This run uses the ASAP7 PDK with modified .lib files. The gates' delay, capacitance and power values were changed, so the results differ from those of the original ASAP7. The other PDK files (.lef, .gds, wire RC) are unchanged.

==> src/rtl/mean_unit_if.sv <==
// Interface bundling the data-path signals of one mean_unit channel.
//   in_valid  : sample the inputs and compute at the next rising edge
//   x[i]      : binary activation X_i (bit i gates weight i)
//   wm[i]     : signed 20-bit weight Wm_i
//   b_mean    : signed 20-bit bias, always added
//   c_out     : registered, saturated signed 20-bit result
//   out_valid : high for one cycle when c_out holds a new result
// The master drives the stimulus; the slave (mean_unit) returns the result.
interface mean_unit_if;
  logic                in_valid;
  logic        [8:0]   x;
  logic signed [19:0]  wm [9];
  logic signed [19:0]  b_mean;
  logic signed [19:0]  c_out;
  logic                out_valid;

  modport master (
    output in_valid, x, wm, b_mean,
    input  c_out, out_valid
  );

  modport slave (
    input  in_valid, x, wm, b_mean,
    output c_out, out_valid
  );
endinterface

==> src/rtl/mean_unit.sv <==
// mean_unit: signed weighted-sum neuron.
// Each binary activation x[i] gates its signed 20-bit weight wm[i]; the gated
// weights and the bias b_mean are summed in a 24-bit accumulator, saturated to
// 20 bits and registered. One result per in_valid cycle, latency one cycle.
// Ports:
//   clk : rising-edge clock
//   rst : synchronous, active-high reset (clears c_out and out_valid)
//   bus : mean_unit_if.slave (in_valid, x, wm, b_mean in; c_out, out_valid out)
module mean_unit (
  input  logic            clk,
  input  logic            rst,
  mean_unit_if.slave      bus
);

  // 24 bits hold the sum of ten 20-bit signed operands without overflow.
  localparam logic signed [23:0] SAT_MAX = 24'sd524287;
  localparam logic signed [23:0] SAT_MIN = -24'sd524288;

  logic signed [23:0] sum;
  logic signed [19:0] sat_sum;
  logic signed [19:0] c_out_d,     c_out_q;
  logic               out_valid_d, out_valid_q;

  // Gated-weight accumulation: an activation of 1 selects the weight, so no
  // multiplier is needed. Operands are sign-extended explicitly.
  always_comb begin
    sum = {{4{bus.b_mean[19]}}, bus.b_mean};
    for (int i = 0; i < 9; i++) begin
      if (bus.x[i]) begin
        sum = sum + {{4{bus.wm[i][19]}}, bus.wm[i]};
      end
    end
  end

  always_comb begin
    if (sum > SAT_MAX) begin
      sat_sum = 20'sh7FFFF;
    end else if (sum < SAT_MIN) begin
      sat_sum = -20'sh80000;
    end else begin
      sat_sum = sum[19:0];
    end
  end

  // NOTE: every signal written in always_comb gets a default first, so no
  // path leaves it unassigned and no latch is inferred.
  always_comb begin
    c_out_d     = c_out_q;
    out_valid_d = 1'b0;
    if (bus.in_valid) begin
      c_out_d     = sat_sum;
      out_valid_d = 1'b1;
    end
  end

  // NOTE: state is updated with non-blocking assignments so every flop samples
  // the pre-edge value of its inputs, independent of statement order.
  always_ff @(posedge clk) begin
    if (rst) begin
      c_out_q     <= '0;
      out_valid_q <= 1'b0;
    end else begin
      c_out_q     <= c_out_d;
      out_valid_q <= out_valid_d;
    end
  end

  assign bus.c_out     = c_out_q;
  assign bus.out_valid = out_valid_q;

endmodule

==> src/flat_wrapper.sv <==
// flat-port wrapper written by rule: the top's interface ports become plain ports
module mean_unit_flat 
  (clk, rst, bus_in_valid, bus_x, bus_wm, bus_b_mean, bus_c_out, bus_out_valid);
  mean_unit_if bus_i ();
  input  logic clk;
  input  logic rst;
  input wire logic [$bits(bus_i.in_valid)-1:0] bus_in_valid;
  input wire logic [$bits(bus_i.x)-1:0] bus_x;
  input wire logic [$bits(bus_i.wm)-1:0] bus_wm;
  input wire logic [$bits(bus_i.b_mean)-1:0] bus_b_mean;
  output wire logic [$bits(bus_i.c_out)-1:0] bus_c_out;
  output wire logic [$bits(bus_i.out_valid)-1:0] bus_out_valid;
  assign bus_i.in_valid = bus_in_valid;
  assign bus_i.x = bus_x;
  assign bus_i.wm = {>>{bus_wm}};
  assign bus_i.b_mean = bus_b_mean;
  assign bus_c_out = bus_i.c_out;
  assign bus_out_valid = bus_i.out_valid;
  mean_unit u_core (.clk(clk), .rst(rst), .bus(bus_i));
endmodule
==> config.mk <==
export PLATFORM = asap7
export DESIGN_NAME = mean_unit_flat
export DESIGN_NICKNAME = d
export VERILOG_FILES = /design/src/rtl/mean_unit_if.sv /design/src/rtl/mean_unit.sv /design/src/flat_wrapper.sv
export SDC_FILE = /design/constraint.sdc
export NUM_CORES = 1
export LEC_CHECK = 0
export BC_NLDM_LIB_FILES = /design/modified/asap7sc7p5t_AO_RVT_FF_nldm_211120.lib /design/modified/asap7sc7p5t_INVBUF_RVT_FF_nldm_220122.lib /design/modified/asap7sc7p5t_OA_RVT_FF_nldm_211120.lib /design/modified/asap7sc7p5t_SIMPLE_RVT_FF_nldm_211120.lib /design/modified/asap7sc7p5t_SEQ_RVT_FF_nldm_220123.lib
export BUFFER_PORTS_ARGS = -buffer_cell BUFx2_ASAP7_75t_R
export CAP_MARGIN = 20
export CORE_ASPECT_RATIO = 1.25
export CORE_MARGIN = 0.75
export CORE_UTILIZATION = 35
export CORNER = BC
export CTS_CLUSTER_SIZE = 24
export DETAILED_ROUTE_END_ITERATION = 7
export HOLD_SLACK_MARGIN = 12.0
export PLACE_DENSITY = 0.58
export SYNTH_ARGS = -nofsm -noshare
export SYNTH_HDL_FRONTEND = slang
export SYNTH_SLANG_ARGS = --single-unit
==> constraint.sdc <==
# times in ps, capacitances in fF
create_clock -name clk -period 9980 [get_ports clk]
set_input_delay 1497 -clock clk [delete_from_list [all_inputs] [get_ports clk]]
set_output_delay 1497 -clock clk [all_outputs]
set_load 5 [all_outputs]
==> asap7_excerpts/config.mk <==
# From asap7/config.mk (excerpt)
# A value set with ?= is a default, which the design's own settings replace.
export DONT_USE_CELLS          = *x1p*_ASAP7* *xp*_ASAP7*
export DONT_USE_CELLS          += SDF* ICG*
export MIN_ROUTING_LAYER       ?= M2
export MIN_CLK_ROUTING_LAYER   ?= M4
export MAX_ROUTING_LAYER       ?= M7
==> asap7_excerpts/tech.lef <==
# From asap7/lef/asap7_tech_1x_201209.lef (excerpt)
LAYER M2
  TYPE ROUTING ;
  DIRECTION HORIZONTAL ;
  WIDTH 0.018 ;
  PITCH 0.045 0.036 ;
END M2
LAYER M3
  TYPE ROUTING ;
  DIRECTION VERTICAL ;
  PITCH 0.036 ;
  WIDTH 0.018 ;
END M3
LAYER M4
  TYPE ROUTING ;
  DIRECTION HORIZONTAL ;
  PITCH 0.048 ;
  WIDTH 0.024 ;
END M4
LAYER M5
  TYPE ROUTING ;
  DIRECTION VERTICAL ;
  PITCH 0.048 ;
  WIDTH 0.024 ;
END M5
LAYER M6
  TYPE ROUTING ;
  DIRECTION HORIZONTAL ;
  PITCH 0.064 ;
  WIDTH 0.032 ;
END M6
LAYER M7
  TYPE ROUTING ;
  DIRECTION VERTICAL ;
  PITCH 0.064 ;
  WIDTH 0.032 ;
  TYPE ROUTING ;
  DIRECTION VERTICAL ;
END M7
# From asap7/lef/asap7sc7p5t_28_R_1x_220121a.lef (excerpt)
SITE asap7sc7p5t
  CLASS CORE ;
  SIZE 0.054 BY 0.270 ;
END asap7sc7p5t
==> asap7_excerpts/setRC.tcl <==
# From asap7/setRC.tcl (excerpt)
# kohm/um and fF/um, for estimates until the routed wires are extracted.
set_layer_rc -layer M2 -resistance 4.62311E-02 -capacitance 1.84542E-01
set_layer_rc -layer M3 -resistance 3.63251E-02 -capacitance 1.53955E-01
set_layer_rc -layer M4 -resistance 2.03083E-02 -capacitance 1.89434E-01
set_layer_rc -layer M5 -resistance 1.93005E-02 -capacitance 1.71593E-01
set_layer_rc -layer M6 -resistance 1.18619E-02 -capacitance 1.76146E-01
set_layer_rc -layer M7 -resistance 1.25311E-02 -capacitance 1.47030E-01
set_wire_rc -signal -resistance 3.23151E-02 -capacitance 1.73323E-01
set_wire_rc -clock -resistance 5.13971E-02 -capacitance 1.44549E-01
==> asap7_excerpts/modified/cells.lib <==
/* modified .lib: these are not the original PDK's values */
/* Excerpt of the modified library that the flow read. Cells: for some kinds of gate, the type with
   the most total area after synthesis (run 1). It also covers part of the worst setup path after
   layout (run 1). Some of that path's arcs have their delay table, with only the index points near
   the path's slews and loads. Of an arc's conditions, only those that set its delay on the path are
   kept. Further tables are examples, with their first few index points only. All files have the
   units and conditions of the first. Other cells, attributes and tables are omitted. */
/* /design/modified/asap7sc7p5t_AO_RVT_FF_nldm_211120.lib (modified) */
library (asap7sc7p5t_AO_RVT_FF_nldm_211120) {
  delay_model : table_lookup;
  capacitive_load_unit (1,ff);
  leakage_power_unit : "1pW";
  time_unit : "1ps";
  voltage_unit : "1V";
  input_threshold_pct_fall : 50;
  input_threshold_pct_rise : 50;
  nom_voltage : 0.77;
  output_threshold_pct_fall : 50;
  output_threshold_pct_rise : 50;
  slew_lower_threshold_pct_fall : 10;
  slew_lower_threshold_pct_rise : 10;
  slew_upper_threshold_pct_fall : 90;
  slew_upper_threshold_pct_rise : 90;
  lu_table_template (delay_template_7x7_x1) {
    variable_1 : input_net_transition;
    variable_2 : total_output_net_capacitance;
  }
  cell (AO21x1_ASAP7_75t_R) {
    area : 0.08748;
    leakage_power () {
      value : 123.023;
    }
    pin (Y) {
      direction : output;
      function : "(A1 * A2) + (B)";
      timing () {
        related_pin : "A2";
        timing_sense : positive_unate;
        timing_type : combinational;
        cell_fall (delay_template_7x7_x1) {
          index_1 ("40, 80");
          index_2 ("2.88, 5.76");
          values ( \
            "35.4359, 44.6152", \
            "42.6794, 51.889" \
          );
        }
      }
    }
    pin (A1) {
      direction : input;
      capacitance : 0.830811;
    }
    pin (A2) {
      direction : input;
      capacitance : 0.849792;
    }
    pin (B) {
      direction : input;
      capacitance : 0.85018;
    }
  }
}
/* /design/modified/asap7sc7p5t_INVBUF_RVT_FF_nldm_220122.lib (modified) */
library (asap7sc7p5t_INVBUF_RVT_FF_nldm_211120) {
  lu_table_template (delay_template_7x7_x1) {
    variable_1 : input_net_transition;
    variable_2 : total_output_net_capacitance;
  }
  cell (BUFx2_ASAP7_75t_R) {
    area : 0.0729;
    leakage_power () {
      value : 103.505;
    }
    pin (Y) {
      direction : output;
      function : "A";
      timing () {
        related_pin : "A";
        timing_sense : positive_unate;
        timing_type : combinational;
        cell_fall (delay_template_7x7_x1) {
          index_1 ("5, 10, 20");
          index_2 ("2.88, 5.76, 11.52");
          values ( \
            "14.9813, 18.6442, 25.3085", \
            "16.5553, 20.19, 26.8524", \
            "19.5642, 23.2016, 29.8234" \
          );
        }
      }
    }
    pin (A) {
      direction : input;
      capacitance : 0.767466;
    }
  }
  cell (INVx1_ASAP7_75t_R) {
    area : 0.04374;
    leakage_power () {
      value : 48.5981;
    }
    pin (Y) {
      direction : output;
      function : "!A";
      timing () {
        related_pin : "A";
        timing_sense : negative_unate;
        timing_type : combinational;
        cell_fall (delay_template_7x7_x1) {
          index_1 ("40, 80");
          index_2 ("2.88, 5.76, 11.52, 23.04");
          values ( \
            "16.451, 23.9799, 35.9981, 59.3752", \
            "21.1385, 31.3517, 46.6708, 70.5027" \
          );
        }
      }
    }
    pin (A) {
      direction : input;
      capacitance : 0.752088;
    }
  }
}
/* /design/modified/asap7sc7p5t_OA_RVT_FF_nldm_211120.lib (modified) */
library (asap7sc7p5t_OA_RVT_FF_nldm_211120) {
  lu_table_template (delay_template_7x7_x1) {
    variable_1 : input_net_transition;
    variable_2 : total_output_net_capacitance;
  }
  cell (OA21x2_ASAP7_75t_R) {
    area : 0.10206;
    leakage_power () {
      value : 198.9;
    }
    pin (Y) {
      direction : output;
      function : "(A1 * B) + (A2 * B)";
    }
    pin (A1) {
      direction : input;
      capacitance : 0.686376;
    }
    pin (A2) {
      direction : input;
      capacitance : 0.719824;
    }
    pin (B) {
      direction : input;
      capacitance : 0.706316;
    }
  }
  cell (OAI21x1_ASAP7_75t_R) {
    area : 0.11664;
    pin (Y) {
      direction : output;
      function : "(!A1 * !A2) + (!B)";
      timing () {
        related_pin : "B";
        timing_sense : negative_unate;
        timing_type : combinational;
        when : "(!A1 * A2)";
        cell_fall (delay_template_7x7_x1) {
          index_1 ("40, 80");
          index_2 ("1.44, 2.88");
          values ( \
            "24.1343, 31.5521", \
            "30.2696, 40.1148" \
          );
        }
      }
    }
    pin (A1) {
      direction : input;
      capacitance : 1.37552;
    }
    pin (A2) {
      direction : input;
      capacitance : 1.1976;
    }
    pin (B) {
      direction : input;
      capacitance : 1.53057;
    }
  }
}
/* /design/modified/asap7sc7p5t_SIMPLE_RVT_FF_nldm_211120.lib (modified) */
library (asap7sc7p5t_SIMPLE_RVT_FF_nldm_250407) {
  lu_table_template (delay_template_7x7) {
    variable_1 : input_net_transition;
    variable_2 : total_output_net_capacitance;
  }
  power_lut_template (power_template_7x7) {
    variable_1 : input_transition_time;
    variable_2 : total_output_net_capacitance;
  }
  cell (AND2x2_ASAP7_75t_R) {
    area : 0.08748;
    cell_leakage_power : 105.098;
    leakage_power () {
      value : 105.098;
    }
    pin (Y) {
      direction : output;
      function : "(A * B)";
      timing () {
        related_pin : "B";
        timing_sense : positive_unate;
        timing_type : combinational;
        cell_rise (delay_template_7x7) {
          index_1 ("5, 10, 20");
          index_2 ("1.44, 2.88");
          values ( \
            "21.5378, 25.2547", \
            "23.691, 27.3917", \
            "27.6375, 31.3363" \
          );
        }
      }
      internal_power () {
        related_pin : "B";
        rise_power (power_template_7x7) {
          index_1 ("5, 10, 20");
          index_2 ("1.44, 2.88, 5.76");
          values ( \
            "0.66987, 0.692239, 0.71377", \
            "0.659741, 0.679294, 0.703003", \
            "0.646993, 0.659088, 0.684484" \
          );
        }
      }
    }
    pin (A) {
      direction : input;
      capacitance : 0.582493;
    }
    pin (B) {
      direction : input;
      capacitance : 0.594321;
    }
  }
  cell (FAx1_ASAP7_75t_R) {
    area : 0.20412;
    cell_leakage_power : 353.395;
    leakage_power () {
      value : 353.395;
    }
    pin (CON) {
      direction : output;
      function : "(!A * !B) + (!A * !CI) + (!B * !CI)";
    }
    pin (SN) {
      direction : output;
      function : "(A * B * !CI) + (A * !B * CI) + (!A * B * CI) + (!A * !B * !CI)";
      timing () {
        related_pin : "CON";
        timing_sense : negative_unate;
        timing_type : combinational_fall;
        when : "(A * B * !CI)";
        cell_fall (delay_template_7x7) {
          index_1 ("40, 80, 160, 320");
          index_2 ("0.72, 1.44");
          values ( \
            "21.5725, 27.8215", \
            "26.8604, 35.1523", \
            "32.8339, 43.8062", \
            "38.4802, 53.0197" \
          );
        }
      }
    }
    pin (A) {
      direction : input;
      capacitance : 2.57453;
    }
    pin (B) {
      direction : input;
      capacitance : 2.82489;
    }
    pin (CI) {
      direction : input;
      capacitance : 2.08063;
    }
  }
  cell (NAND2x1_ASAP7_75t_R) {
    area : 0.08748;
    cell_leakage_power : 148.236;
    leakage_power () {
      value : 148.236;
    }
    pin (Y) {
      direction : output;
      function : "(!A) + (!B)";
      internal_power () {
        related_pin : "B";
        rise_power (power_template_7x7) {
          index_1 ("5, 10, 20");
          index_2 ("0.72, 1.44, 2.88");
          values ( \
            "0.225323, 0.246351, 0.265591", \
            "0.205508, 0.223752, 0.244972", \
            "0.198503, 0.209417, 0.224059" \
          );
        }
      }
    }
    pin (A) {
      direction : input;
      capacitance : 1.41346;
    }
    pin (B) {
      direction : input;
      capacitance : 1.41552;
    }
  }
  cell (NAND3x1_ASAP7_75t_R) {
    area : 0.16038;
    pin (Y) {
      direction : output;
      function : "(!A) + (!B) + (!C)";
      timing () {
        related_pin : "C";
        timing_sense : negative_unate;
        timing_type : combinational;
        cell_rise (delay_template_7x7) {
          index_1 ("10, 20, 40");
          index_2 ("1.44, 2.88, 5.76");
          values ( \
            "22.5657, 28.7589, 40.8295", \
            "27.8726, 34.0817, 46.1702", \
            "37.1706, 44.5106, 57.0532" \
          );
        }
      }
    }
    pin (A) {
      direction : input;
      capacitance : 1.86109;
    }
    pin (B) {
      direction : input;
      capacitance : 1.81037;
    }
    pin (C) {
      direction : input;
      capacitance : 1.74677;
    }
  }
  cell (NOR2x1_ASAP7_75t_R) {
    area : 0.08748;
    cell_leakage_power : 82.1125;
    leakage_power () {
      value : 82.1125;
    }
    pin (Y) {
      direction : output;
      function : "(!A * !B)";
      timing () {
        related_pin : "A";
        timing_sense : negative_unate;
        timing_type : combinational;
        cell_rise (delay_template_7x7) {
          index_1 ("5, 10");
          index_2 ("0.72, 1.44");
          values ( \
            "6.93307, 8.86336", \
            "8.1784, 10.1703" \
          );
        }
      }
    }
    pin (A) {
      direction : input;
      capacitance : 1.14391;
    }
    pin (B) {
      direction : input;
      capacitance : 1.1594;
    }
  }
  cell (OR3x1_ASAP7_75t_R) {
    area : 0.08748;
    cell_leakage_power : 99.0171;
    leakage_power () {
      value : 99.0171;
    }
    pin (Y) {
      direction : output;
      function : "(A) + (B) + (C)";
      timing () {
        related_pin : "A";
        timing_sense : positive_unate;
        timing_type : combinational;
        cell_rise (delay_template_7x7) {
          index_1 ("5, 10");
          index_2 ("0.72, 1.44, 2.88");
          values ( \
            "16.7757, 20.271, 26.8225", \
            "19.1389, 22.6387, 29.2028" \
          );
        }
      }
    }
    pin (A) {
      direction : input;
      capacitance : 0.777897;
    }
    pin (B) {
      direction : input;
      capacitance : 0.729693;
    }
    pin (C) {
      direction : input;
      capacitance : 0.769059;
    }
  }
  cell (XNOR2x2_ASAP7_75t_R) {
    area : 0.16038;
    cell_leakage_power : 203.762;
    leakage_power () {
      value : 203.762;
    }
    pin (Y) {
      direction : output;
      function : "(A * B) + (!A * !B)";
      timing () {
        related_pin : "B";
        timing_sense : non_unate;
        timing_type : combinational;
        cell_rise (delay_template_7x7) {
          index_1 ("5, 10, 20, 40, 80, 160");
          index_2 ("1.44, 2.88");
          values ( \
            "34.6795, 38.5665", \
            "37.1891, 41.0641", \
            "41.6937, 45.5664", \
            "47.8526, 51.7292", \
            "56.7467, 60.6433", \
            "69.4869, 73.4173" \
          );
        }
      }
      internal_power () {
        related_pin : "B";
        rise_power (power_template_7x7) {
          index_1 ("5, 10, 20");
          index_2 ("1.44, 2.88, 5.76");
          values ( \
            "1.15313, 1.17133, 1.18678", \
            "1.14212, 1.15923, 1.17562", \
            "1.13544, 1.15289, 1.16943" \
          );
        }
      }
    }
    pin (A) {
      direction : input;
      capacitance : 1.50431;
    }
    pin (B) {
      direction : input;
      capacitance : 1.40993;
    }
  }
}
/* /design/modified/asap7sc7p5t_SEQ_RVT_FF_nldm_220123.lib (modified) */
library (asap7sc7p5t_SEQ_RVT_FF_nldm_220123) {
  lu_table_template (delay_template_7x7) {
    variable_1 : input_net_transition;
    variable_2 : total_output_net_capacitance;
  }
  cell (DFFHQNx1_ASAP7_75t_R) {
    area : 0.2916;
    leakage_power () {
      value : 221.526;
    }
    pin (QN) {
      direction : output;
      function : "IQN";
      timing () {
        related_pin : "CLK";
        timing_sense : non_unate;
        timing_type : rising_edge;
        cell_rise (delay_template_7x7) {
          index_1 ("5, 10");
          index_2 ("0.72, 1.44, 2.88");
          values ( \
            "39.8308, 43.7617, 50.1888", \
            "41.6868, 45.5708, 52.0052" \
          );
        }
      }
    }
    pin (CLK) {
      direction : input;
      capacitance : 0.626412;
    }
    pin (D) {
      direction : input;
      capacitance : 0.74562;
    }
    ff (IQN,IQNN) {
      clocked_on : "CLK";
      next_state : "!D";
    }
  }
}
# results with the modified .lib
; The excerpt's cells in the synthesized netlist (run 1)
[synth_cells_by_type]
columns = cell, n, area_um2
row1 = NAND2x1, 225, 19.683
row2 = XNOR2x2, 95, 15.236
row3 = AND2x2, 166, 14.522
row4 = AO21x1, 161, 14.084
row5 = FAx1, 68, 13.880
row6 = OA21x2, 121, 12.349
row7 = INVx1, 234, 10.235
row8 = OR3x1, 117, 10.235
row9 = BUFx2, 125, 9.112
row10 = OAI21x1, 75, 8.748
row11 = NAND3x1, 52, 8.340
row12 = NOR2x1, 88, 7.698
row13 = DFFHQNx1, 21, 6.124
row14 = types not in the excerpt (40), 1019, 134.690
row15 = total, 2567, 284.937

; Slew, load and delay along the final worst setup path (run 1)
; Loads are pin plus wire capacitance. Wire resistance can move a delay away from a plain table lookup.
[layout_launch]
path_kind = in2reg
port_arrival_ps = 1497.0
[layout_arcs]
columns = cell, arc, edge_in_out, wire_delay_in_ps, input_transition_ps, fanout, output_load_fF, cell_delay_ps, out_arrival_ps
row1 = BUFx2, A->Y, fall->fall, 0.0, 0.2, 4, 3.88, 14.4, 1511.5
row2 = AND2x2, A->Y, fall->fall, 0.5, 13.2, 1, 2.14, 27.5, 1539.6
row3 = FAx1, CI->CON, fall->rise, 0.1, 13.5, 3, 3.93, 51.3, 1591.0
row4 = XNOR2x2, B->Y, rise->rise, 0.3, 93.0, 1, 0.65, 56.7, 1648.0
row5 = AND2x2, B->Y, rise->rise, 0.0, 15.0, 1, 1.53, 25.8, 1673.9
row6 = XNOR2x2, B->Y, rise->fall, 0.1, 14.2, 2, 4.06, 52.7, 1726.8
row7 = FAx1, B->CON, fall->rise, 0.2, 26.6, 2, 2.44, 47.4, 1774.4
row8 = INVx1, A->Y, rise->fall, 0.2, 68.5, 6, 7.29, 32.7, 1807.4
row9 = FAx1, CI->CON, fall->rise, 0.6, 45.2, 3, 4.44, 70.9, 1878.9
row10 = FAx1, CON->SN, rise->fall, 0.0, 108.5, 1, 0.92, 31.6, 1910.5
row11 = AO21x1, A2->Y, fall->fall, 0.1, 47.2, 2, 4.26, 40.8, 1951.3
row12 = FAx1, B->CON, fall->rise, 0.6, 34.7, 8, 7.13, 88.8, 2040.7
row13 = [... 43 more ...], --, --, --, --, --, --, --, --
row14 = OA21x2, B->Y, fall->fall, 0.2, 35.3, 2, 2.44, 36.2, 4040.2
row15 = NAND3x1, C->Y, fall->rise, 0.2, 19.0, 3, 3.86, 37.6, 4078.0
row16 = OAI21x1, B->Y, rise->fall, 0.3, 52.2, 1, 2.27, 30.6, 4108.9
row17 = FAx1, CI->CON, fall->rise, 0.2, 38.2, 1, 1.77, 45.3, 4154.4
row18 = XOR2x2, B->Y, rise->rise, 0.2, 63.9, 1, 0.70, 60.3, 4214.9
row19 = AND2x2, B->Y, rise->rise, 0.1, 13.1, 1, 1.59, 25.3, 4240.2
row20 = XNOR2x2, B->Y, rise->rise, 0.1, 15.9, 2, 1.45, 39.8, 4280.2
row21 = AND3x1, B->Y, rise->rise, 0.1, 15.9, 1, 0.66, 27.5, 4307.8
row22 = OA31x2, B1->Y, rise->rise, 0.0, 14.9, 1, 1.28, 37.2, 4345.1
row23 = AOI221x1, B2->Y, rise->fall, 0.1, 15.2, 19, 13.95, 82.2, 4427.4
row24 = OA211x2, C->Y, fall->fall, 5.9, 184.3, 1, 0.98, 116.5, 4549.7
row25 = AO21x2, B->Y, fall->fall, 0.1, 24.5, 1, 0.78, 27.6, 4577.4
[layout_path_end]
arrival_ps = 4577.5
required_time_ps = 10012.8
setup_slack_ps = 5435.3

# results with the modified .lib
==> flow_summary_export.csv, run 1 <==
group,metric,value,unit
detailed_routing,wl_per_cell,2.26,um
floorplanning,core-area,805,sq um
flow_run,drv_cap,0,
power,finalPower,0.291,mW
cells_and_area,seqCellArea,6.12,sq um
detailed_routing,num_vias,24200,
detailed_routing,routed_wl,6700,um
critical_path,required,10013,ps
global_route,grt_pass1_wl,10600,um
yosys,yosys.area.top_type,"NAND2x1",
yosys,synth_top_flop_cell,"DFFHQNx1",
cells_and_area,multiInputGateArea,258,sq um
status,status,"finished, final reports clean",
yosys,postSynthCellCount,2567,
power,ir_worst_vdd,0.371,mV
power,p_per_area,968,mW/mm^2
placed_design,port_buffers,232,
timing,slew_headroom,0.403,
global_route,grt_use_m2,0.189,
timing,finalHoldViolations,0,
yosys,yosysTopAreaCellShare,0.0691,
critical_path,crit_type,"in -> reg",
critical_path,cp_max_fo,19,
cells_and_area,final_cell_area,301,sq um
clocking,post-cts-setup-buffers,0,
timing,post-route-min-period,4545,ps
detailed_routing,drt_first_pass_iters,4,
cells_and_area,nNetsFinal,2949,
global_route,grt.busiest_layer,"M2",
floorplanning,die_x,27.0,um
clocking,cts_sinks,21,
power,p_leak,309,nW
yosys,synthArstFlopShare,0,
floorplanning,die-area,902,sq um
yosys,ys_seq_elements,21,
cells_and_area,area_growth,5.53,%
placed_design,placed_area,300,sq um
yosys,syn_area,285,sq um
critical_path,cp_slowest_cell,"FAx1",
detailed_routing,vias_per_cell,8.18,
yosys,syn_nets,2847,
yosys,synth-compound-area-share,0.379,
clocking,cts_hold_buf,0,
critical_path,arrival,4577,ps
global_route,grt_max_degree,48,
global_route,use_m4,0.0208,
cells_and_area,diodes,0,
yosys,synthSimpleGateAreaFrac,0.374,
clocking,clk_latency,34,ps
floorplanning,boundaryPins,233,
global_route,overflow,0,
timing,setup_ws,5435,ps
global_route,grtUsagem3,0.182,
clocking,cts_tree,"built",
placed_design,dp_worst_setup_slack,5407,ps
global_route,track_usage,0.0854,
detailed_routing,drt_first_iter_violations,564,
timing,setup_tns,0,ps
critical_path,path_delay_family,"adder cells",
yosys,syn_avg_cell_area,0.111,sq um
yosys,synth_comb_area_leader,"compound AO/OA/AOI/OAI gates",
floorplanning,die_h,33.4,um
timing,rsz0062_at_grt,"no",
clocking,post_cts_resized,0,
timing,worstMarginPinSlew,191,ps
detailed_routing,drcViolationCount,0,
clocking,cts_htree_levels,1,
timing,maxSlewViolCount,0,
yosys,synth_most_common_cell,"INVx1",
cells_and_area,fill_cells,3929,
yosys,synth_xor_area_frac,0.0676,
yosys,yosys_warnings,1,
timing,fmax,220,MHz
critical_path,path_buf_inv,6,
yosys,ys_seq_area_frac,0.0215,
clocking,numCtsBuffers,3,
yosys,synthAdderAreaFrac,0.0842,
timing,fin_crit_sh,0.455,
placed_design,dp_hpwl,5760,um
critical_path,startpoint_type,"input port",
timing,final-setup-viol-count,0,
placed_design,routabilityCongestion,0.563,
yosys,synth_common_cells,"INVx1, NAND2x1, AND2x2",
hold_path,hold_path.class,"reg -> reg",
global_route,grt_pass1_vias,22300,
critical_path,cp_common_cell,"FAx1",
critical_path,slowest_delay,138,ps
clocking,path_clk_slew,14,ps
floorplanning,start_util,0.354,
clocking,cts.path.max_buffers,2,
detailed_routing,ant_nets,0,
critical_path,cp-end-kind,"flip-flop",
yosys,yosys-top-cells-area,"NAND2x1, XNOR2x2, AND2x2",
clocking,clock_tree.root_cell,"BUFx8",
cells_and_area,drive_above_1_share,0.389,
floorplanning,rows,117,
timing,fin_worst_skew,0,ps
timing,hold_slack,72.1,ps
yosys,synth_cell_types,53,
through the flow:
| stage | instances | util |
|---|---|---|
| 2_1_floorplan | 2567 | - |
| 3_3_place_gp | 2957 | 0.373 |
| 3_5_place_dp | 2957 | 0.373 |
| 4_1_cts | 2961 | 0.373 |
| 5_1_grt | 2961 | 0.373 |
| 6_report | 2961 | 0.373 |
worst paths after layout:
kind | start | end | slack (ps) | cells past startpoint
max | bus_wm[160] | u_core.bus.c_out[2] | 5435 | 63
min | u_core.bus.c_out[19] | u_core.bus.c_out[19] | 72 | 2
max reg2reg | u_core.bus.c_out[4] | u_core.bus.c_out[4] | 9822 | 4
min reg2reg | u_core.bus.c_out[19] | u_core.bus.c_out[19] | 72 | 2
power by group:
part / switching [mW] / total [mW] / internal, mW
Sequential: 0.000440 / 0.00756 / 0.00712
Clock: 0.00135 / 0.00279 / 0.00144
Combinational: 0.158 / 0.281 / 0.123
Total: 0.160 / 0.291 / 0.131
tightest hold or removal path: stages, from the launching register on:
cell	delay, ps
DFFHQNx1	42
INVx1	8
OA211x2	36
state kept, by name, summed over array words and instances (netlist names):
register,cells
u_core.bus.c_out,20
u_core.bus.out_valid,1
area by class of cell:
| class | count | share of cell area |
|---|---|---|
| tap | 293 | 0.0284 |
| clock buffer | 3 | 0.00175 |
| sequential | 21 | 0.0204 |
| multi-input combinational | 2174 | 0.858 |
| clock inverter | 1 | 0.000291 |
| inverter | 234 | 0.0340 |
| timing repair buffer | 235 | 0.0571 |
layer usage:
layer,up-vias,wire [um]
M1,9615,-
M2,13300,2520
M3,1179,3350
M4,108,592
M5,4,241
M6,0,0
M7,-,0
logic make-up (layout without fill, tap and decap cells):
logic type / count (synthesis) / after routing
AOI/OAI and AO/OA: 819 / 819
xor gates and xnor gates: 120 / 120
adders and majority gates: 145 / 145
buffers and inverters: 372 / 473
DFF: 21 / 21
and+or+nand+nor: 1090 / 1090
cells in the final DEF (no fill, tap or decap), types with 60 or more instances in the layout:
| master | count |
|---|---|
| AND2x2 | 166 |
| AND3x1 | 125 |
| AND4x1 | 70 |
| AO21x1 | 161 |
| BUFx2 | 232 |
| FAx1 | 68 |
| INVx1 | 234 |
| MAJx2 | 77 |
| NAND2x1 | 225 |
| NOR2x1 | 88 |
| OA211x2 | 89 |
| OA21x2 | 121 |
| OAI21x1 | 75 |
| OR2x2 | 60 |
| OR3x1 | 117 |
| OR4x1 | 74 |
| XNOR2x2 | 95 |
No activity file was read; power rests on OpenSTA's default activity.
==> run 2: changes to the inputs <==
- clock period: 9980 -> 4400 ps (I/O delays scaled with it)
# results with the modified .lib
==> flow_summary_export.csv, run 2 (synthesis results as in run 1) <==
group,metric,value,unit
status,status,"finished, final reports clean",
floorplanning,rows,117,
timing,fmax,270,MHz
power,p_leak,309,nW
global_route,grt_pass1_vias,22400,
cells_and_area,fill_cells,4023,
power,pwr-share-comb,0.963,
placed_design,dp_worst_setup_slack,668,ps
clocking,path_clk_slew,13,ps
clocking,cts_hold_buf,0,
global_route,overflow,0,
global_route,grt_max_degree,48,
detailed_routing,ant_nets,0,
placed_design,dp_hpwl,5760,um
cells_and_area,final_cell_mix,"INVx1, BUFx2, NAND2x1, AND2x2, AO21x1",
clocking,numCtsBuffers,3,
power,ir_worst_vdd,0.905,mV
flow_run,drv_cap,0,
detailed_routing,drcViolationCount,0,
critical_path,reg2reg_depth,4,
critical_path,cp_slowest_cell,"FAx1",
cells_and_area,drive_above_1_share,0.389,
critical_path,arrival,3733,ps
power,seq_power_share,0.026,
global_route,track_usage,0.0866,
cells_and_area,nNetsFinal,2949,
floorplanning,start_util,0.354,
timing,maxSlewViolCount,0,
timing,setup_ws,700,ps
critical_path,r2r_end,"u_core.bus.c_out[4]",
critical_path,startpoint_type,"input port",
clocking,cts.path.max_buffers,2,
clocking,post_cts_resized,0,
critical_path,cp-endpoint,"u_core.bus.c_out[10]",
placed_design,port_buffers,232,
critical_path,crit_type,"in -> reg",
detailed_routing,vias_per_cell,8.18,
cells_and_area,diodes,0,
cells_and_area,area_growth,5.58,%
critical_path,cp-end-kind,"flip-flop",
critical_path,cp_common_cell,"FAx1",
hold_path,hold_path.class,"reg -> reg",
global_route,grt_pass1_wl,10700,um
critical_path,required,4433,ps
floorplanning,die_x,27.0,um
placed_design,routabilityCongestion,0.563,
detailed_routing,wl_per_cell,2.28,um
floorplanning,boundaryPins,233,
timing,finalHoldViolations,0,
detailed_routing,m2Wirelength,2530,um
timing,slew_headroom,0.396,
timing,final-setup-viol-count,0,
timing,setup_tns,0,ps
cells_and_area,final_common_cell,"INVx1",
timing,worstMarginPinSlew,193,ps
critical_path,rr_startpoint,"u_core.bus.c_out[4]",
detailed_routing,dr_wl_m4,576,um
clocking,post-cts-setup-buffers,0,
critical_path,slowest_delay,136,ps
detailed_routing,drt_first_pass_iters,4,
power,p_int,0.299,mW
clocking,cts_sinks,21,
timing,post-route-min-period,3700,ps
floorplanning,die-area,902,sq um
clocking,cts_htree_levels,1,
timing,fin_crit_sh,0.841,
power,p_per_area,2200,mW/mm^2
floorplanning,core-area,805,sq um
critical_path,crit_path_start,"bus_wm[160]",
clocking,clock_tree.root_cell,"BUFx8",
timing,rsz0062_at_grt,"no",
detailed_routing,routed_wl,6740,um
power,p_switching,0.362,mW
cells_and_area,largest_reg_flops,20,
critical_path,cp_max_fo,19,
detailed_routing,num_vias,24200,
clocking,clk_latency,34,ps
power,p_clk_frac,0.011,
power,p_sw_frac,0.547,
critical_path,r2r_setup_slack,4241,ps
floorplanning,die_h,33.4,um
clocking,cts_tree,"built",
timing,fin_worst_skew,0,ps
detailed_routing,wl_m3,3370,um
detailed_routing,drt_first_iter_violations,620,
-- run 2: cell types whose count changed in the layout (fill, tap and decap cells not counted), sizes merged --
cell,change
INV,-1
BUF,+1
-- run 2: critical path: cells and delay by family --
family                   cells  cell delay [ps]
adder cells (fa/ha/maj)     19             1284
AO/OA/AOI/OAI               19              857
AND/OR/NAND/NOR             15              549
XOR/XNOR                     4              208
buffers and inverters        6              153
-- run 2: per-stage QoR --
| step | total power [mW] | utilization | hold WS, ps | cells | area, sq um |
|---|---|---|---|---|---|
| floorplan | 0.612 | - | 72.7 | 2567 | 285 |
| global placement | 0.647 | 0.373 | 72.1 | 2957 | 300 |
| detailed placement | 0.654 | 0.373 | 73.4 | 2957 | 300 |
| CTS | 0.662 | 0.374 | 74.3 | 2961 | 301 |
| global route | 0.687 | 0.374 | 75.3 | 2961 | 301 |
| finish | 0.661 | 0.374 | 72.8 | 2961 | 301 |
-- run 2: cell type report --
cell class / count / area [sq um] / area share
Clock buffer: 4 / 0.758 / 0.00252
Inverter: 234 / 10.2 / 0.0340
Multi-Input combinational cell: 2174 / 258 / 0.858
Sequential cell: 21 / 6.12 / 0.0204
Tap cell: 293 / 8.54 / 0.0284
Timing Repair Buffer: 235 / 17.2 / 0.0571
-- run 2: worst min-delay path by stage --
stage                    startpoint              endpoint  slack (ps)  cells past startpoint
3_5_place_dp   u_core.bus.c_out[19]  u_core.bus.c_out[19]          73                      2
4_1_cts        u_core.bus.c_out[19]  u_core.bus.c_out[19]          74                      2
3_3_place_gp   u_core.bus.c_out[19]  u_core.bus.c_out[19]          72                      2
2_1_floorplan  u_core.bus.c_out[12]  u_core.bus.c_out[12]          73                      2
6_report       u_core.bus.c_out[19]  u_core.bus.c_out[19]          73                      2
5_1_grt        u_core.bus.c_out[19]  u_core.bus.c_out[19]          75                      2
-- run 2: power groups by stage --
| stage | Clock, mW | Sequential (mW) | Combinational (mW) |
|---|---|---|---|
| floorplan | 0 | 0.0174 | 0.595 |
| global placement | 0 | 0.0175 | 0.630 |
| detailed placement | 0 | 0.0175 | 0.637 |
| CTS | 0.00756 | 0.0172 | 0.637 |
| global route | 0.00776 | 0.0173 | 0.662 |
| finish | 0.00756 | 0.0171 | 0.637 |
-- run 2: routing by layer --
layer  global-route usage  part of all wire
M5                 0.0216             0.039
M6                      0                 0
M2                  0.194              0.38
M3                  0.182              0.50
M4                 0.0199             0.085
M7                      0                 0
==> run 3: changes to the inputs <==
- PLACE_DENSITY: 0.58 -> 0.6
- clock period: 4400 -> 3260 ps (I/O delays scaled with it)
# results with the modified .lib
==> flow_summary_export.csv, run 3 (synthesis results as in run 1) <==
group,metric,value,unit
status,status,"finished, final reports clean",
cells_and_area,nNetsFinal,2964,
placed_design,placed_area,301,sq um
clocking,numCtsBuffers,3,
floorplanning,core-area,805,sq um
timing,fmax,315,MHz
timing,slew_headroom,0.388,
floorplanning,rows,117,
cells_and_area,area_growth,6.05,%
floorplanning,boundaryPins,233,
floorplanning,die_h,33.4,um
cells_and_area,final_common_cell,"INVx1",
global_route,grt_max_degree,46,
placed_design,dp_hpwl,5560,um
flow_run,drv_cap,0,
critical_path,reg2reg_depth,4,
cells_and_area,diodes,0,
placed_design,port_buffers,232,
timing,final-setup-viol-count,0,
power,pwr-share-comb,0.964,
clocking,cts_hold_buf,0,
critical_path,cp-end-kind,"flip-flop",
critical_path,r2r_setup_slack,3103,ps
hold_path,holdPathEnd,"u_core.bus.c_out[19]",
timing,fin_crit_sh,0.973,
critical_path,path_buf_inv,4,
clocking,cts_htree_levels,1,
power,p_switching,0.486,mW
critical_path,cp_common_cell,"FAx1",
detailed_routing,num_vias,24000,
cells_and_area,largest_reg_flops,20,
timing,rsz0062_at_grt,"no",
cells_and_area,drive_above_1_share,0.394,
timing,worstMarginPinSlew,196,ps
cells_and_area,final_cell_area,302,sq um
power,ir_worst_vdd,1.44,mV
clocking,clk_latency,35,ps
critical_path,r2r_end,"u_core.bus.c_out[4]",
power,p_clk_frac,0.010,
detailed_routing,vias_per_cell,8.07,
power,p_int,0.405,mW
floorplanning,die_x,27.0,um
critical_path,cp_slowest_cell,"OR4x1",
clocking,cts_tree,"built",
timing,finalHoldViolations,0,
detailed_routing,drt_first_pass_iters,4,
timing,post-route-min-period,3171,ps
cells_and_area,final_cell_mix,"INVx1, BUFx2, NAND2x1, AND2x2, AO21x1",
detailed_routing,routed_wl,6550,um
hold_path,hp-start,"u_core.bus.c_out[19]",
clocking,path_clk_slew,13,ps
floorplanning,die-area,902,sq um
critical_path,crit_type,"in -> reg",
timing,fin_worst_skew,0,ps
hold_path,whs_path_depth,2,
floorplanning,start_util,0.354,
global_route,overflow,0,
detailed_routing,drcViolationCount,0,
power,seq_power_share,0.026,
cells_and_area,fin_util,0.375,
clocking,clock_tree.root_cell,"BUFx8",
timing,maxSlewViolCount,0,
detailed_routing,drt_first_iter_violations,604,
power,p_sw_frac,0.545,
clocking,cts.path.max_buffers,2,
placed_design,routabilityCongestion,0.558,
critical_path,arrival,3204,ps
power,p_per_area,2950,mW/mm^2
critical_path,required,3292,ps
global_route,track_usage,0.0837,
detailed_routing,wl_per_cell,2.20,um
critical_path,startpoint_type,"input port",
global_route,grt_pass1_vias,21400,
critical_path,cp_max_fo,15,
global_route,grt_pass1_wl,10300,um
clocking,cts_sinks,21,
power,p_leak,310,nW
critical_path,rr_startpoint,"u_core.bus.c_out[4]",
detailed_routing,ant_nets,0,
critical_path,path_delay_family,"compound AO/OA/AOI/OAI gates",
critical_path,slowest_delay,90,ps
hold_path,hold_path.class,"reg -> reg",
run 3: worst min-delay path: cells and delay by family, from the launching register on:
family                 cells  cell delay (ps)
AO/OA/AOI/OAI              1               36
buffers and inverters      1                7
flip-flops                 1               42
run 3: final cells by class:
class                           instances  area (sq um)
Clock buffer                            3         0.525
Clock inverter                          1        0.0875
Fill cell                            4170           503
Inverter                              234          10.2
Multi-Input combinational cell       2174           258
Sequential cell                        21          6.12
Tap cell                              293          8.54
Timing Repair Buffer                  250          18.5
run 3: power by group through the flow:
stage,Sequential (mW),Combinational (mW),Clock [mW]
global route,0.0233,0.896,0.00886
detailed placement,0.0236,0.858,0
floorplan,0.0235,0.803,0
global placement,0.0235,0.855,0
finish,0.0231,0.860,0.00856
CTS,0.0231,0.860,0.00855
run 3: routing by layer:
layer / GRT usage / wire, um
M7: 0 / 0
M6: 0 / 0
M5: 0.0214 / 263
M4: 0.0177 / 531
M3: 0.168 / 3130
M2: 0.198 / 2620
run 3: worst max path at each step:
stage | cells past startpoint | start | slack, ps | endpoint
finish | 62 | bus_wm[160] | 89 | u_core.bus.c_out[13]
global route | 62 | bus_wm[160] | 3 | u_core.bus.c_out[13]
CTS | 65 | bus_wm[160] | 65 | u_core.bus.c_out[13]
detailed placement | 64 | bus_wm[160] | -77 | u_core.bus.c_out[7]
global placement | 64 | bus_wm[160] | -57 | u_core.bus.c_out[7]
floorplan | 67 | bus_x[0] | 2 | u_core.bus.c_out[0]
run 3: timing repair:
item                                    4_1_cts  5_1_grt
pin swaps                                     1        1
endpoints found under the setup margin        8       19
resized for setup                             0        0
setup buffers                                 2        3
run 3: through the flow:
| stage | total power, mW | cells | setup slack [ps] | hold slack (ps) | setup TNS (ps) |
|---|---|---|---|---|---|
| floorplan | 0.827 | 2567 | 2.02 | 72.7 | 0 |
| global placement | 0.879 | 2967 | -56.8 | 71.6 | -452 |
| global route | 0.928 | 2976 | 3.37 | 75.3 | 0 |
| finish | 0.892 | 2976 | 88.8 | 72.2 | 0 |
| CTS | 0.892 | 2973 | 65.4 | 73.9 | 0 |
| detailed placement | 0.881 | 2967 | -76.9 | 73.3 | -613 |
